--- src/rtl/link_serial_responder.sv ---
// Externally clocked link-port serial responder: shifts a byte out on SO / in on SI per SCK period.
// Latency: SCK pin edge to detect 3 clk, SO update on the detect edge, last rise to rx_valid 1 clk.
// Backpressure: tx via one-entry holding register (tx_ready = empty); rx has none, unread bytes are overwritten.
// Ports: clk, reset (sync, high), enable; link_sck_in/link_si_in raw pins; link_so_out + direction
//        controls link_so_dir/link_sck_dir; core (tx/rx handshake interface); busy; abort pulse.
package pocket;
  typedef enum logic {DIR_IN = 1'b0, DIR_OUT = 1'b1} dir_e;
endpackage

module link_serial_responder #(
  parameter logic [7:0] IDLE_BYTE      = 8'hFF,
  parameter int         TIMEOUT_CYCLES = 65536
) (
  input  logic                     clk,
  input  logic                     reset,
  input  logic                     enable,
  input  logic                     link_sck_in,
  input  logic                     link_si_in,
  output logic                     link_so_out,
  output pocket::dir_e             link_so_dir,
  output pocket::dir_e             link_sck_dir,
  link_serial_responder_if.slave   core,
  output logic                     busy,
  output logic                     abort
);

  localparam int IW = (TIMEOUT_CYCLES > 2) ? $clog2(TIMEOUT_CYCLES) : 1;
  localparam logic [IW-1:0] IDLE_LAST = IW'(TIMEOUT_CYCLES - 1);

  logic          sck_s1, sck_s2, sck_s3;
  logic          si_s1, si_s2;
  logic          fall, rise;
  logic [7:0]    hold, sh, rx_data_q, load_byte;
  logic          hold_full, rx_valid_q, abort_q, so_q;
  logic [2:0]    bit_cnt;
  logic [IW-1:0] idle_cnt;
  logic          tx_accept;

  // SCK and SI go through identical two-stage synchronisers so SI is
  // sampled in the same cycle the rising SCK edge becomes visible.
  always_ff @(posedge clk) begin
    if (reset) begin
      sck_s1 <= 1'b1;
      sck_s2 <= 1'b1;
      sck_s3 <= 1'b1;
      si_s1  <= 1'b1;
      si_s2  <= 1'b1;
    end else begin
      sck_s1 <= link_sck_in;
      sck_s2 <= sck_s1;
      sck_s3 <= sck_s2;
      si_s1  <= link_si_in;
      si_s2  <= si_s1;
    end
  end

  assign fall      = sck_s3 & ~sck_s2;
  assign rise      = ~sck_s3 & sck_s2;
  assign load_byte = hold_full ? hold : IDLE_BYTE;
  assign tx_accept = core.tx_valid & ~hold_full;

  always_ff @(posedge clk) begin
    if (reset) begin
      hold       <= 8'h00;
      hold_full  <= 1'b0;
      sh         <= 8'h00;
      bit_cnt    <= 3'd0;
      idle_cnt   <= '0;
      so_q       <= 1'b1;
      rx_data_q  <= 8'h00;
      rx_valid_q <= 1'b0;
      abort_q    <= 1'b0;
    end else begin
      rx_valid_q <= 1'b0;
      abort_q    <= 1'b0;

      // Accept only into an empty register, so it never collides with the
      // byte-start load below (which only clears a full register).
      if (tx_accept) begin
        hold      <= core.tx_data;
        hold_full <= 1'b1;
      end

      if (!enable) begin
        bit_cnt  <= 3'd0;
        idle_cnt <= '0;
        so_q     <= 1'b0;
      end else begin
        if (fall) begin
          if (bit_cnt == 3'd0) begin
            sh   <= load_byte;
            so_q <= load_byte[7];
            if (hold_full) hold_full <= 1'b0;
          end else begin
            so_q <= sh[7];
          end
        end

        if (rise) begin
          sh      <= {sh[6:0], si_s2};
          bit_cnt <= bit_cnt + 3'd1;
          if (bit_cnt == 3'd7) begin
            rx_data_q  <= {sh[6:0], si_s2};
            rx_valid_q <= 1'b1;
          end
        end

        // Watchdog only runs mid-byte and only when no edge arrived, so its
        // bit_cnt/so writes never overlap the edge updates above.
        if (fall || rise || bit_cnt == 3'd0) begin
          idle_cnt <= '0;
        end else if (idle_cnt == IDLE_LAST) begin
          idle_cnt <= '0;
          bit_cnt  <= 3'd0;
          so_q     <= 1'b1;
          abort_q  <= 1'b1;
        end else begin
          idle_cnt <= idle_cnt + IW'(1);
        end
      end
    end
  end

  assign link_so_out   = so_q;
  assign link_so_dir   = (enable && !reset) ? pocket::DIR_OUT : pocket::DIR_IN;
  assign link_sck_dir  = pocket::DIR_IN;
  assign busy          = (bit_cnt != 3'd0);
  assign abort         = abort_q;
  assign core.tx_ready = ~hold_full;
  assign core.rx_data  = rx_data_q;
  assign core.rx_valid = rx_valid_q;

endmodule
--- src/rtl/link_serial_responder_if.sv ---
// Core-side transmit/receive handshake bundle for link_serial_responder.
// Latency: none, wires only. Backpressure: tx uses valid/ready; rx has none (pulse only).
// Signals: tx_data/tx_valid (core->responder), tx_ready, rx_data, rx_valid (responder->core).
interface link_serial_responder_if;
  logic [7:0] tx_data;
  logic       tx_valid;
  logic       tx_ready;
  logic [7:0] rx_data;
  logic       rx_valid;

  // master: core logic that supplies tx bytes and consumes rx bytes
  modport master (
    output tx_data, tx_valid,
    input  tx_ready, rx_data, rx_valid
  );

  // slave: the responder itself
  modport slave (
    input  tx_data, tx_valid,
    output tx_ready, rx_data, rx_valid
  );
endinterface

--- src/flat_wrapper.sv ---
// flat-port wrapper written by rule: the top's interface ports become plain ports
module link_serial_responder_flat 
#(
  parameter logic [7:0] IDLE_BYTE      = 8'hFF,
  parameter int         TIMEOUT_CYCLES = 65536
)
  (clk, reset, enable, link_sck_in, link_si_in, link_so_out, link_so_dir, link_sck_dir, busy, abort, core_tx_data, core_tx_valid, core_tx_ready, core_rx_data, core_rx_valid);
  link_serial_responder_if core_i ();
  input  logic clk;
  input  logic reset;
  input  logic enable;
  input  logic link_sck_in;
  input  logic link_si_in;
  output logic link_so_out;
  output pocket::dir_e link_so_dir;
  output pocket::dir_e link_sck_dir;
  output logic busy;
  output logic abort;
  input wire logic [$bits(core_i.tx_data)-1:0] core_tx_data;
  input wire logic [$bits(core_i.tx_valid)-1:0] core_tx_valid;
  output wire logic [$bits(core_i.tx_ready)-1:0] core_tx_ready;
  output wire logic [$bits(core_i.rx_data)-1:0] core_rx_data;
  output wire logic [$bits(core_i.rx_valid)-1:0] core_rx_valid;
  assign core_i.tx_data = core_tx_data;
  assign core_i.tx_valid = core_tx_valid;
  assign core_tx_ready = core_i.tx_ready;
  assign core_rx_data = core_i.rx_data;
  assign core_rx_valid = core_i.rx_valid;
  link_serial_responder #(.IDLE_BYTE(IDLE_BYTE), .TIMEOUT_CYCLES(TIMEOUT_CYCLES)) u_core (.clk(clk), .reset(reset), .enable(enable), .link_sck_in(link_sck_in), .link_si_in(link_si_in), .link_so_out(link_so_out), .link_so_dir(link_so_dir), .link_sck_dir(link_sck_dir), .core(core_i), .busy(busy), .abort(abort));
endmodule
--- config.mk ---
export PLATFORM = asap7
export DESIGN_NAME = link_serial_responder_flat
export DESIGN_NICKNAME = d
export VERILOG_FILES = /design/src/rtl/link_serial_responder.sv /design/src/rtl/link_serial_responder_if.sv /design/src/flat_wrapper.sv
export SDC_FILE = /design/constraint.sdc
export NUM_CORES = 1
export LEC_CHECK = 0
export BUFFER_PORTS_ARGS = -buffer_cell BUFx2_ASAP7_75t_R
export CAP_MARGIN = 20
export CORE_AREA = 1 1 12.3 8
export CORNER = WC
export DETAILED_ROUTE_END_ITERATION = 8
export DIE_AREA = 0 0 13.3 9
export SLEW_MARGIN = 5
export SYNTH_ARGS = -nofsm -noshare
export SYNTH_HDL_FRONTEND = slang
export SYNTH_SLANG_ARGS = --single-unit
--- constraint.sdc ---
# times in ps, capacitances in fF
create_clock -name clk -period 639 [get_ports clk]
set_input_delay 31.95 -clock clk [delete_from_list [all_inputs] [get_ports clk]]
set_output_delay 31.95 -clock clk [all_outputs]
set_load 3 [all_outputs]
==> metrics.md, run 1 <==
| Metric | Value |
|---|---|
| Type of origin of the critical path | `flip-flop` |
| Sequential share of the synthesized area | `45.6%` |
| Chip Height | `9 um` |
| WL/cell | `1.56 um` |
| Core area | `75.8 um2` |
| Total track usage | `5.43%` |
| Fillers | `390` |
| VDD IR max | `2.42 mV` |
| Vias in the first global route | `1784` |
| Logic pwr share | `9.2%` |
| Min-delay src | `link_si_in` |
| Skew-Pair Late Insertion Delay | `85 ps` |
| Ys async rst share | `0%` |
| Die ar. | `120 um2` |
| Final WL | `497 um` |
| Setup Buffers After CTS | `0` |
| Syn Inst Count | `250` |
| Crit path launch | `u_core.idle_cnt[0]$_SDFF_PP0_` |
| Antenna cells | `0` |
| Synthesized net count | `264` |
| CP Max Fanout | `7` |
| Synth Area per Inst | `0.133 um2` |
| Cell family with most CP delay | `simple AND/OR/NAND/NOR gates` |
| Slowest-stage cell, CP | `DFFHQNx1` |
| DIE WIDTH | `13.3 um` |
| Max_cap viols | `0` |
| Synth Register Bits | `52` |
| Resized cells post-CTS | `0` |
| Number of port buffers | `27` |
| Rows | `25` |
| Synth top cells by count | `52 x DFFHQNx1, 40 x NAND2x1, 31 x BUFx2` |
| Pin count of the biggest net entering global routing | `30` |
| Setup crit end kind | `flip-flop` |
| Worst setup margin | `141 ps` |
| Max stage delay on crit path | `112 ps` |
| Synth unique cells | `28` |
| Status | `completed` |
| Internal Power | `110 uW` |
| Post-Place Setup Slack | `143 ps` |
| CP required | `705 ps` |
| Final #Nets | `281` |
| Total grt overflow | `0` |
| Final number of hold-violating endpoints | `0` |
| Fin cells | `318` |
| Final period util | `77.9%` |
| CTS H-Tree Depth | `2` |
| Drt pass-1 iters | `2` |
| Sw Ratio | `22.4%` |
| Area Overhead vs Synth | `9.51%` |
| Vias | `2001` |
| R2R Path Start | `u_core.idle_cnt[0]$_SDFF_PP0_` |
| Slew Limit Headroom | `30.4%` |
| DRC viols | `0` |
| Final Util | `48.1%` |
| RSZ-0062 raised after global routing | `no` |
| IO Pins | `29` |
| Number of DRC markers in iteration 0 | `29` |
| Final setup violation count | `0` |
| Crit Path Class | `flip-flop to flip-flop` |
| Leakage | `450 nW` |
| CTS tree | `done` |
| Post-Syn Area | `33.3 um2` |
| Placement Cell Area | `34.2 um2` |
| Slew Viols, Final | `0` |
| Buffer depth of the longest clock path | `2` |
| First-pass GRT wire length | `801 um` |
| Hold Crit Class | `primary input to flip-flop` |
| Post-DRT Antenna Nets | `0` |
| Num CTS Buffers | `5` |
| Synth area leader | `DFFHQNx1` |
| Root Driver | `BUFx4` |
| P_sw | `32.0 uW` |
| Detail Placement HPWL | `361 um` |
| Setup TNS | `0 ps` |
| Crit path time final | `498 ps` |
| Via density | `6.29` |
| Flop pwr share | `56.2%` |
| Total power draw | `143 uW` |
| Most common cell in the netlist | `DFFHQNx1` |
| Most used cell, CP | `OR4x1` |
| Hold WS | `6.13 ps` |
| Clk pwr share | `34.6%` |
| Clock Skews | `6.32 ps` |
| DP Cell Count | `295` |
| Share of cells above drive strength 1 | `39.6%` |
| Primary FF master, synth | `DFFHQNx1` |
| FMAX | `2.01 GHz` |
| Worst path arrival time | `564 ps` |
| Area contributors post-synth | `DFFHQNx1 46%, NAND2x1 11%, OA211x2 8.1%` |
| Clock sinks | `52` |
| Top cell type's share of synthesized area | `45.6%` |
| Gpl congestion | `0.506` |
| Slew of the pin with the lowest slew margin | `223 ps` |
| PD cells | `3910 nW/um2` |
| Clk slew on worst S/H paths | `44 ps` |
| Yosys Warn Count | `1` |
| Critical Path, Cell by Cell | `OR5x2 > OR4x1 > OR4x1 > OR3x1 > AOI22x1` |
| Crit path buf inv count | `0` |
| Fin area | `36.5 um2` |
| Initial cell density of the core | `43.9%` |
==> cell families (layout without fill, tap and decap cells) <==
kind of cell	after synthesis	after routing	synth area share, %
AO/OA/AOI/OAI	44	44	15.3
XOR/XNOR	3	3	1.45
buffers and inverters	53	71	10.3
flip-flops	52	52	45.6
other	1	1	0.131
AND/OR/NAND/NOR	97	97	27.3
==> final cells by class <==
class	instances	area [um2]	area share [%]
flip-flops and latches	52	15.2	41.6
multi-input cells	144	14.7	40.2
repair buffers	43	3.13	8.60
well taps	50	1.46	4.00
clock buffers	7	1.02	2.80
inverters	20	0.875	2.40
clock inverters	1	0.102	0.280
tie cells	1	0.0437	0.120
==> state kept, by name (all words and copies together) (netlist names) <==
signal and flops:
u_core.abort 1, u_core.bit_cnt 3, u_core.si_s2 1, u_core.idle_cnt 16
u_core.link_so_out 1, u_core.sck_s3 1, u_core.core.rx_valid 1, u_core.hold_full 1
u_core.sck_s1 1, u_core.hold 8, u_core.core.rx_data 8, u_core.sck_s2 1
u_core.sh 8, u_core.si_s1 1
==> routing by layer <==
metal	wire, um	track usage, %	part of all wire, %	vias to the layer above
M1	-	-	-	849
M2	268	14.5	54	1057
M3	173	7.76	35	79
M4	41	2.74	8.2	16
M5	14	1.89	2.8	0
M6	0	0	0	0
M7	0	0	0	-
==> worst reg2reg max path: stages (launching register included) <==
cell and delay, ps:
DFFHQNx1 112, OR5x2 98, OR4x1 96, OR4x1 83
OR3x1 65, AOI22x1 26
==> power by group through the flow <==
stage          sequential, mW  combinational [mW]  clock (mW)
2_1_floorplan          0.0831              0.0111           0
3_3_place_gp           0.0834              0.0119           0
3_5_place_dp           0.0834              0.0119           0
4_1_cts                0.0801              0.0131      0.0504
5_1_grt                0.0803              0.0139      0.0524
6_report               0.0802              0.0132      0.0493
==> worst paths after layout <==
kind / to / slack [ps] / depth (start not counted)
max: u_core.link_so_out$_SDFF_PP1_ / 141 / 5
min: u_core.si_s1$_SDFF_PP1_ / 6 / 3
max reg2reg: u_core.link_so_out$_SDFF_PP1_ / 141 / 5
min reg2reg: u_core.sck_s2$_SDFF_PP1_ / 68 / 1
==> layout by cell type (no fill, tap or decap), types with 2 or more instances in the layout <==
master,n
INVx1,20
OA211x2,23
XOR2x2,3
OR2x4,2
OR2x2,4
AND3x1,17
OA21x2,5
BUFx2,44
AND2x2,5
BUFx4,5
AND3x2,6
OR4x1,2
NAND2x1,40
AO21x1,2
AND4x2,3
AOI21x1,8
AND2x4,3
DFFHQNx1,52
OR3x1,10
OAI21x1,4
==> timing repair <==
| item | in CTS | in global routing |
|---|---|---|
| setup endpoints to repair | 0 | 0 |
| hold buffers | 14 | 1 |
| endpoints found under the hold margin | 13 | 1 |
No activity file was read; power rests on OpenSTA's default activity.
==> run 2, diff against run 1 <==
--- a/config.mk
+++ b/config.mk
@@ -5,12 +5,13 @@
 export SDC_FILE = /design/constraint.sdc
 export NUM_CORES = 1
 export LEC_CHECK = 0
+export ABC_AREA = 1
 export BUFFER_PORTS_ARGS = -buffer_cell BUFx2_ASAP7_75t_R
 export CAP_MARGIN = 20
-export CORE_AREA = 1 1 12.3 8
+export CORE_AREA = 1 1 12.8 8.3
 export CORNER = WC
 export DETAILED_ROUTE_END_ITERATION = 8
-export DIE_AREA = 0 0 13.3 9
+export DIE_AREA = 0 0 13.8 9.3
 export SLEW_MARGIN = 5
 export SYNTH_ARGS = -nofsm -noshare
 export SYNTH_HDL_FRONTEND = slang
==> constraint.sdc (replaced) <==
# times in ps, capacitances in fF
create_clock -name clk -period 510 [get_ports clk]
set_input_delay 25.5 -clock clk [delete_from_list [all_inputs] [get_ports clk]]
set_output_delay 25.5 -clock clk [all_outputs]
set_load 3 [all_outputs]
==> run 2 against run 1 <==
  * Final area rose by 13%
  * Maximum frequency increased by 23%
  * Cell count grew 18%
  * Count of clock-buffer cells in the layout unchanged
  * Critical path depth grew 1
  * Global-route usage increased by 0.20 points
  * Clock skew rose by 0.17 ps
  * Critical path type unchanged
  * Combinational power increased by 42%
==> metrics.md, run 2 <==
| Metric | Value |
|---|---|
| Rows | `26 (+4.0%)` |
| Die ar. | `128 um2 (+7.2%)` |
| Total power draw | `183 uW (+28%)` |
| Synth unique cells | `29 (+3.6%)` |
| Post-Syn Area | `36.6 um2 (+9.9%)` |
| Chip Height | `9.30 um (+3.3%)` |
| First-pass GRT wire length | `940 um (+17%)` |
| Via density | `6.02 (-4.3%)` |
| Max reg flops | `16 (unchanged)` |
| Initial cell density of the core | `44.3% (+0.36 points)` |
| CTS Hold Bufs | `17 (+3)` |
| Core area | `82.6 um2 (+9.0%)` |
| Synthesized net count | `300 (+14%)` |
| Root Driver | `BUFx4` |
| Drt pass-1 iters | `4 (+2)` |
| Final WL | `554 um (+11%)` |
| Share of cells above drive strength 1 | `31.2% (-8.4 points)` |
| DRC viols | `0 (unchanged)` |
| Syn Inst Count | `286 (+14%)` |
| Leakage | `476 nW (+5.7%)` |
| RSZ-0062 raised after global routing | `no` |
| Ys async rst share | `0% (unchanged)` |
| Register area | `15.2 um2 (unchanged)` |
| WL M4 | `37 um (-9.8%)` |
| VDD IR max | `1.52 mV (-37%)` |
| IO Pins | `29 (unchanged)` |
| Final number of hold-violating endpoints | `0 (unchanged)` |
| PD cells | `4440 nW/um2 (+13%)` |
| Clock sinks | `52 (unchanged)` |
| Setup crit end kind | `flip-flop` |
| Slew Limit Headroom | `19.5% (-11 points)` |
| Type of origin of the critical path | `flip-flop` |
| Vias in the first global route | `2106 (+18%)` |
| Max_cap viols | `0 (unchanged)` |
| Area Overhead vs Synth | `12.9%` |
| Slew of the pin with the lowest slew margin | `258 ps (+34.9 ps)` |
| Sequential share of the synthesized area | `41.5% (-4.1 points)` |
| Post-DRT Antenna Nets | `0 (unchanged)` |
| Setup TNS | `0 ps (unchanged)` |
| Vias | `2264 (+13%)` |
| Clk slew on worst S/H paths | `43 ps (about the same)` |
| Resized cells post-CTS | `0 (unchanged)` |
| Crit Path Class | `flip-flop to flip-flop` |
| Most common cell in the netlist | `DFFHQNx1` |
| CP Max Fanout | `16 (+9)` |
| Detail Placement HPWL | `418 um (+16%)` |
| Worst path arrival time | `466 ps (-99 ps)` |
| Number of DRC markers in iteration 0 | `54 (+86%)` |
| Primary FF master, synth | `DFFHQNx1` |
| Fillers | `431 (+11%)` |
| Num CTS Buffers | `5 (unchanged)` |
| CP required | `571 ps (-135 ps)` |
| Slew Viols, Final | `0 (unchanged)` |
| Status | `completed` |
| Final period util | `79.4% (+1.5 points)` |
| Pin count of the biggest net entering global routing | `19 (-37%)` |
| Area contributors post-synth | `DFFHQNx1 41%, NAND2x1 7.7%, AOI21x1 5.1%` |
| Clock Skews | `6.50 ps (+0.173 ps)` |
| FMAX | `2.47 GHz (+23%)` |
| Total grt overflow | `0 (unchanged)` |
| Routed M3 length | `202 um (+17%)` |
| Top cell type's share of synthesized area | `41.5% (-4.1 points)` |
| Crit path time final | `405 ps (-93.1 ps)` |
| Buffer depth of the longest clock path | `2 (unchanged)` |
| Most common cell after layout, fill and taps aside | `DFFHQNx1` |
| Gpl congestion | `0.525 (+3.6%)` |
| Setup Buffers After CTS | `0 (unchanged)` |
| CTS H-Tree Depth | `2 (unchanged)` |
| Synth area leader | `DFFHQNx1` |
| Total track usage | `5.63% (+0.20 points)` |
| Synth Register Bits | `52 (unchanged)` |
| Skew-Pair Late Insertion Delay | `85 ps (about the same)` |
| Yosys Warn Count | `1 (unchanged)` |
| Antenna cells | `0 (unchanged)` |
| M2 WL | `301 um (+12%)` |
| Final setup violation count | `0 (unchanged)` |
| Most frequent cells in the layout | `52 x DFFHQNx1, 47 x BUFx2, 38 x INVx1` |
| DIE WIDTH | `13.8 um (+3.8%)` |
| Hold Crit Class | `primary input to flip-flop` |
| Synth Area per Inst | `0.128 um2 (-3.9%)` |
| Final #Nets | `338 (+20%)` |
| WL/cell | `1.47 um (-5.7%)` |
| Synth top cells by count | `52 x DFFHQNx1, 39 x INVx1, 32 x NAND2x1` |
| CTS tree | `done` |
| Most flops, register | `u_core.idle_cnt` |
| Multi-input gate area | `18.0 um2 (+23%)` |
| Number of port buffers | `27 (unchanged)` |
| Final Util | `50.0% (+1.9 points)` |
[run 2: changes by cell type after synthesis, sizes merged, moves of 8 or more]
cell   delta
AND3     -10
AO21     +16
AOI21     +8
BUF      -17
INV      +23
NOR2     +23
OA211    -15
OAI21    +12
[run 2: through the flow]
stage	area [um2]	worst slack (ps)	std cells	hold WS, ps
2_1_floorplan	36.6	156	286	16.8
3_3_place_gp	38.9	124	352	52.3
3_5_place_dp	38.9	112	352	54.0
4_1_cts	41.3	105	376	3.18
5_1_grt	41.3	88.4	376	0.517
6_report	41.3	105	376	4.85
[run 2: logic make-up after synthesis]
group                  share of synthesized area [%]
other                                          0.120
AND/OR/NAND/NOR                                 27.1
XOR/XNOR                                        2.19
flip-flops                                      41.5
AO/OA/AOI/OAI                                   19.8
buffers and inverters                           9.33
[run 2: critical path, stage by stage (launching register included)]
cell,delay [ps]
DFFHQNx1,112
NAND2x2,26
NOR2x2,29
INVx4,20
OAI21x1,122
OAI21x1,44
AOI21x1,27
[run 2: per-layer routing]
metal | vias up | track usage, %
M3 | 79 | 8.11
M4 | 18 | 2.41
M2 | 1181 | 15.7
M5 | 2 | 1.58
M6 | 2 | 0
M1 | 982 | -
M7 | - | 0
[run 2: power breakdown]
part	switching [mW]	leakage [nW]	internal (mW)
registers	0.00177	139	0.0975
clock network	0.0293	22.4	0.0357
logic	0.00932	315	0.00914
total	0.0404	476	0.142
[run 2: cell type report]
| cell class | count | area share [%] |
|---|---|---|
| Tie cell | 1 | 0.106 |
| Tap cell | 52 | 3.67 |
| Multi-Input combinational cell | 174 | 43.5 |
| Clock buffer | 7 | 2.79 |
| Sequential cell | 52 | 36.7 |
| Inverter | 43 | 4.94 |
| Timing Repair Buffer | 47 | 8.30 |
[run 2: final timing paths]
kind / start / endpoint / slack (ps) / cells after the start
worst max-delay path: u_core.bit_cnt[0]$_SDFF_PP0_ / u_core.sh[1]$_SDFFE_PP0P_ / 105 / 6
worst max register to register: u_core.bit_cnt[0]$_SDFF_PP0_ / u_core.sh[1]$_SDFFE_PP0P_ / 105 / 6
worst min-delay path: reset / u_core.sck_s1$_SDFF_PP1_ / 5 / 3
worst min register to register: u_core.sck_s1$_SDFF_PP1_ / u_core.sck_s2$_SDFF_PP1_ / 67 / 1
==> run 3, diff against run 2 <==
--- a/config.mk
+++ b/config.mk
@@ -5,13 +5,13 @@
 export SDC_FILE = /design/constraint.sdc
 export NUM_CORES = 1
 export LEC_CHECK = 0
-export ABC_AREA = 1
+export ABC_AREA = 0
 export BUFFER_PORTS_ARGS = -buffer_cell BUFx2_ASAP7_75t_R
 export CAP_MARGIN = 20
-export CORE_AREA = 1 1 12.8 8.3
+export CORE_AREA = 1 1 12.3 8
 export CORNER = WC
 export DETAILED_ROUTE_END_ITERATION = 8
-export DIE_AREA = 0 0 13.8 9.3
+export DIE_AREA = 0 0 13.3 9
 export SLEW_MARGIN = 5
 export SYNTH_ARGS = -nofsm -noshare
 export SYNTH_HDL_FRONTEND = slang
==> constraint.sdc (replaced) <==
# times in ps, capacitances in fF
create_clock -name clk -period 418 [get_ports clk]
set_input_delay 20.9 -clock clk [delete_from_list [all_inputs] [get_ports clk]]
set_output_delay 20.9 -clock clk [all_outputs]
set_load 3 [all_outputs]
==> run 3 against run 2 <==
  * The flow now finishes with violations (setup timing)
  * Maximum frequency fell by 5.5%
  * Total power rose by 10%
  * Routed wire length fell by 9.6%
  * Largest cell class is now sequential cells
  * Largest power group unchanged
==> metrics.md, run 3 (synthesized netlist as in run 1, its figures left out) <==
| Metric | Value |
|---|---|
| Status | `complete, but fails checks` |
| Failing checks | `setup timing` |
| Num CTS Buffers | `5 (unchanged)` |
| Slowest-stage cell, CP | `OR5x2` |
| Clock Skews | `5.67 ps (-0.823 ps)` |
| IO Pins | `29 (unchanged)` |
| Most common cell after layout, fill and taps aside | `BUFx2` |
| Crit path time final | `429 ps (+23.7 ps)` |
| Most frequent cells in the layout | `63 x BUFx2, 52 x DFFHQNx1, 40 x NAND2x1` |
| Root Driver | `BUFx4` |
| DRC viols | `0 (unchanged)` |
| Type of origin of the critical path | `flip-flop` |
| Routed M3 length | `183 um (-9.4%)` |
| Post-DRT Antenna Nets | `0 (unchanged)` |
| Final #Nets | `303 (-10%)` |
| Chip Height | `9 um (-3.2%)` |
| CP Max Fanout | `4 (-12)` |
| Worst Reg-to-Reg Cells | `5 (-1)` |
| RSZ-0062 raised after global routing | `yes` |
| R2R Path Start | `u_core.idle_cnt[4]$_SDFF_PP0_` |
| Via density | `6.05 (+0.48%)` |
| WL M4 | `35 um (-5.4%)` |
| Skew-Pair Late Insertion Delay | `83 ps (-2 ps)` |
| Slew of the pin with the lowest slew margin | `148 ps (-109 ps)` |
| Final WL | `501 um (-9.6%)` |
| Buffer depth of the longest clock path | `2 (unchanged)` |
| Max reg flops | `16 (unchanged)` |
| Hold Crit Depth | `3 (unchanged)` |
| Max_cap viols | `0 (unchanged)` |
| Total grt overflow | `0 (unchanged)` |
| Initial cell density of the core | `43.9% (-0.36 points)` |
| Most used cell, CP | `OR4x1` |
| R2R Setup Slk | `-11 ps (-116 ps)` |
| Placement Cell Area | `35.5 um2 (-8.8%)` |
| Pin count of the biggest net entering global routing | `30 (+11)` |
| Fin cells | `339 (-9.8%)` |
| CTS H-Tree Depth | `2 (unchanged)` |
| DP Cell Count | `311 (-12%)` |
| DIE WIDTH | `13.3 um (-3.6%)` |
| FMAX | `2.33 GHz (-5.5%)` |
| Min-delay src | `core_tx_data[7]` |
| Slew Limit Headroom | `53.7% (+34 points)` |
| Detail Placement HPWL | `366 um (-12%)` |
| Share of cells above drive strength 1 | `44.3% (+13 points)` |
| Critical Path, Cell by Cell | `OR5x2 > OR4x1 > OR4x1 > OR3x1 > AOI22x1` |
| PD cells | `5350 nW/um2 (+20%)` |
| Die ar. | `120 um2 (-6.7%)` |
| Vias | `2051 (-9.4%)` |
| Hold Path Sink | `u_core.hold[7]$_SDFFE_PP0P_` |
| Final setup violation count | `8 (+8)` |
| Max stage delay on crit path | `93 ps (-29 ps)` |
| Vias in the first global route | `1871 (-11%)` |
| CTS tree | `done` |
| Number of port buffers | `27 (unchanged)` |
| M2 WL | `264 um (-12%)` |
| Total track usage | `5.56% (-0.075 points)` |
| Hold Crit Class | `primary input to flip-flop` |
| Antenna cells | `0 (unchanged)` |
| Core area | `75.8 um2 (-8.3%)` |
| Number of DRC markers in iteration 0 | `49 (-9.3%)` |
| Worst path arrival time | `489 ps (+23 ps)` |
| Setup TNS | `-25.2 ps (-25.2 ps)` |
| Clock sinks | `52 (unchanged)` |
| Final number of hold-violating endpoints | `0 (unchanged)` |
| Clk slew on worst S/H paths | `39 ps (-4 ps)` |
| Slew Viols, Final | `0 (unchanged)` |
| Worst setup margin | `-10.7 ps (-116 ps)` |
| Area Overhead vs Synth | `13.6%` |
| First-pass GRT wire length | `828 um (-12%)` |
| Setup crit end kind | `flip-flop` |
| Drt pass-1 iters | `2 (-2)` |
| Crit Path Class | `flip-flop to flip-flop` |
| Most flops, register | `u_core.idle_cnt` |
| Gpl congestion | `0.536 (+2.2%)` |
| WL/cell | `1.48 um (+0.30%)` |
| CP required | `478 ps (-93 ps)` |
| Rows | `25 (-3.8%)` |
| Fin area | `37.8 um2 (-8.4%)` |
| Final period util | `103% (+23 points)` |
| VDD IR max | `2.46 mV (+62%)` |
| Leakage | `480 nW (+0.84%)` |
| Crit Reg-Reg Endpoint | `u_core.link_so_out$_SDFF_PP1_` |
[run 3: critical path, delay by kind of cell (launching register included)]
family          cells  cell delay (ps)
flops               1               86
compound gates      1               26
simple gates        4              294
[run 3: timing repair]
action | in CTS | in global routing
setup buffers | 2 | 3
hold buffers | 16 | 0
cloned | 0 | 0
resized for setup | 0 | 1
hold endpoints to repair | 13 | 0
setup endpoints to repair | 10 | 17
pin swaps | 4 | 7
[run 3: final cells by class]
| class | count | area [um2] |
|---|---|---|
| sequential | 52 | 15.2 |
| inverter | 20 | 0.875 |
| multi-input combinational | 144 | 14.7 |
| fill | 392 | 38.0 |
| timing repair buffer | 65 | 4.78 |
| clock buffer | 7 | 0.787 |
| tie | 1 | 0.0437 |
| tap | 50 | 1.46 |
[run 3: how the worst max path moves through the flow]
stage | start | endpoint | slack [ps] | cells past startpoint
after floorplan | u_core.idle_cnt[0]$_SDFF_PP0_ | u_core.link_so_out$_SDFF_PP1_ | -56 | 6
after global placement | u_core.idle_cnt[4]$_SDFF_PP0_ | u_core.idle_cnt[12]$_SDFF_PP0_ | -4 | 6
after detailed placement | u_core.idle_cnt[4]$_SDFF_PP0_ | u_core.link_so_out$_SDFF_PP1_ | -8 | 5
after CTS | u_core.idle_cnt[4]$_SDFF_PP0_ | u_core.link_so_out$_SDFF_PP1_ | -10 | 5
after global routing | u_core.idle_cnt[3]$_SDFF_PP0_ | u_core.link_so_out$_SDFF_PP1_ | -19 | 5
final | u_core.idle_cnt[4]$_SDFF_PP0_ | u_core.link_so_out$_SDFF_PP1_ | -11 | 5
[run 3: metal layers]
layer,vias to the layer above,part of all wire [%],global-route usage [%]
M2,1074,53,14.8
M3,65,37,7.76
M6,0,0,0
M7,-,0,0
M1,892,-,-
M4,20,7.0,2.61
M5,0,3.6,2.40
[run 3: where the power goes]
group          switching, mW  leakage, nW  internal [mW]
combinational        0.00926          328         0.0108
sequential           0.00308          139          0.119
clock                 0.0326         13.4         0.0266
[run 3: stage by stage]
step / power [mW] / hold slack (ps) / util [%] / setup WS (ps)
finish: 0.202 / 7.95 / 49.9 / -10.7
global route: 0.209 / 1.44 / 49.9 / -19.0
CTS: 0.204 / 5.84 / 49.6 / -10.4
detailed placement: 0.146 / 55.2 / 46.8 / -7.76
global placement: 0.146 / 54.5 / 46.8 / -3.96
floorplan: 0.144 / 12.2 / - / -55.9
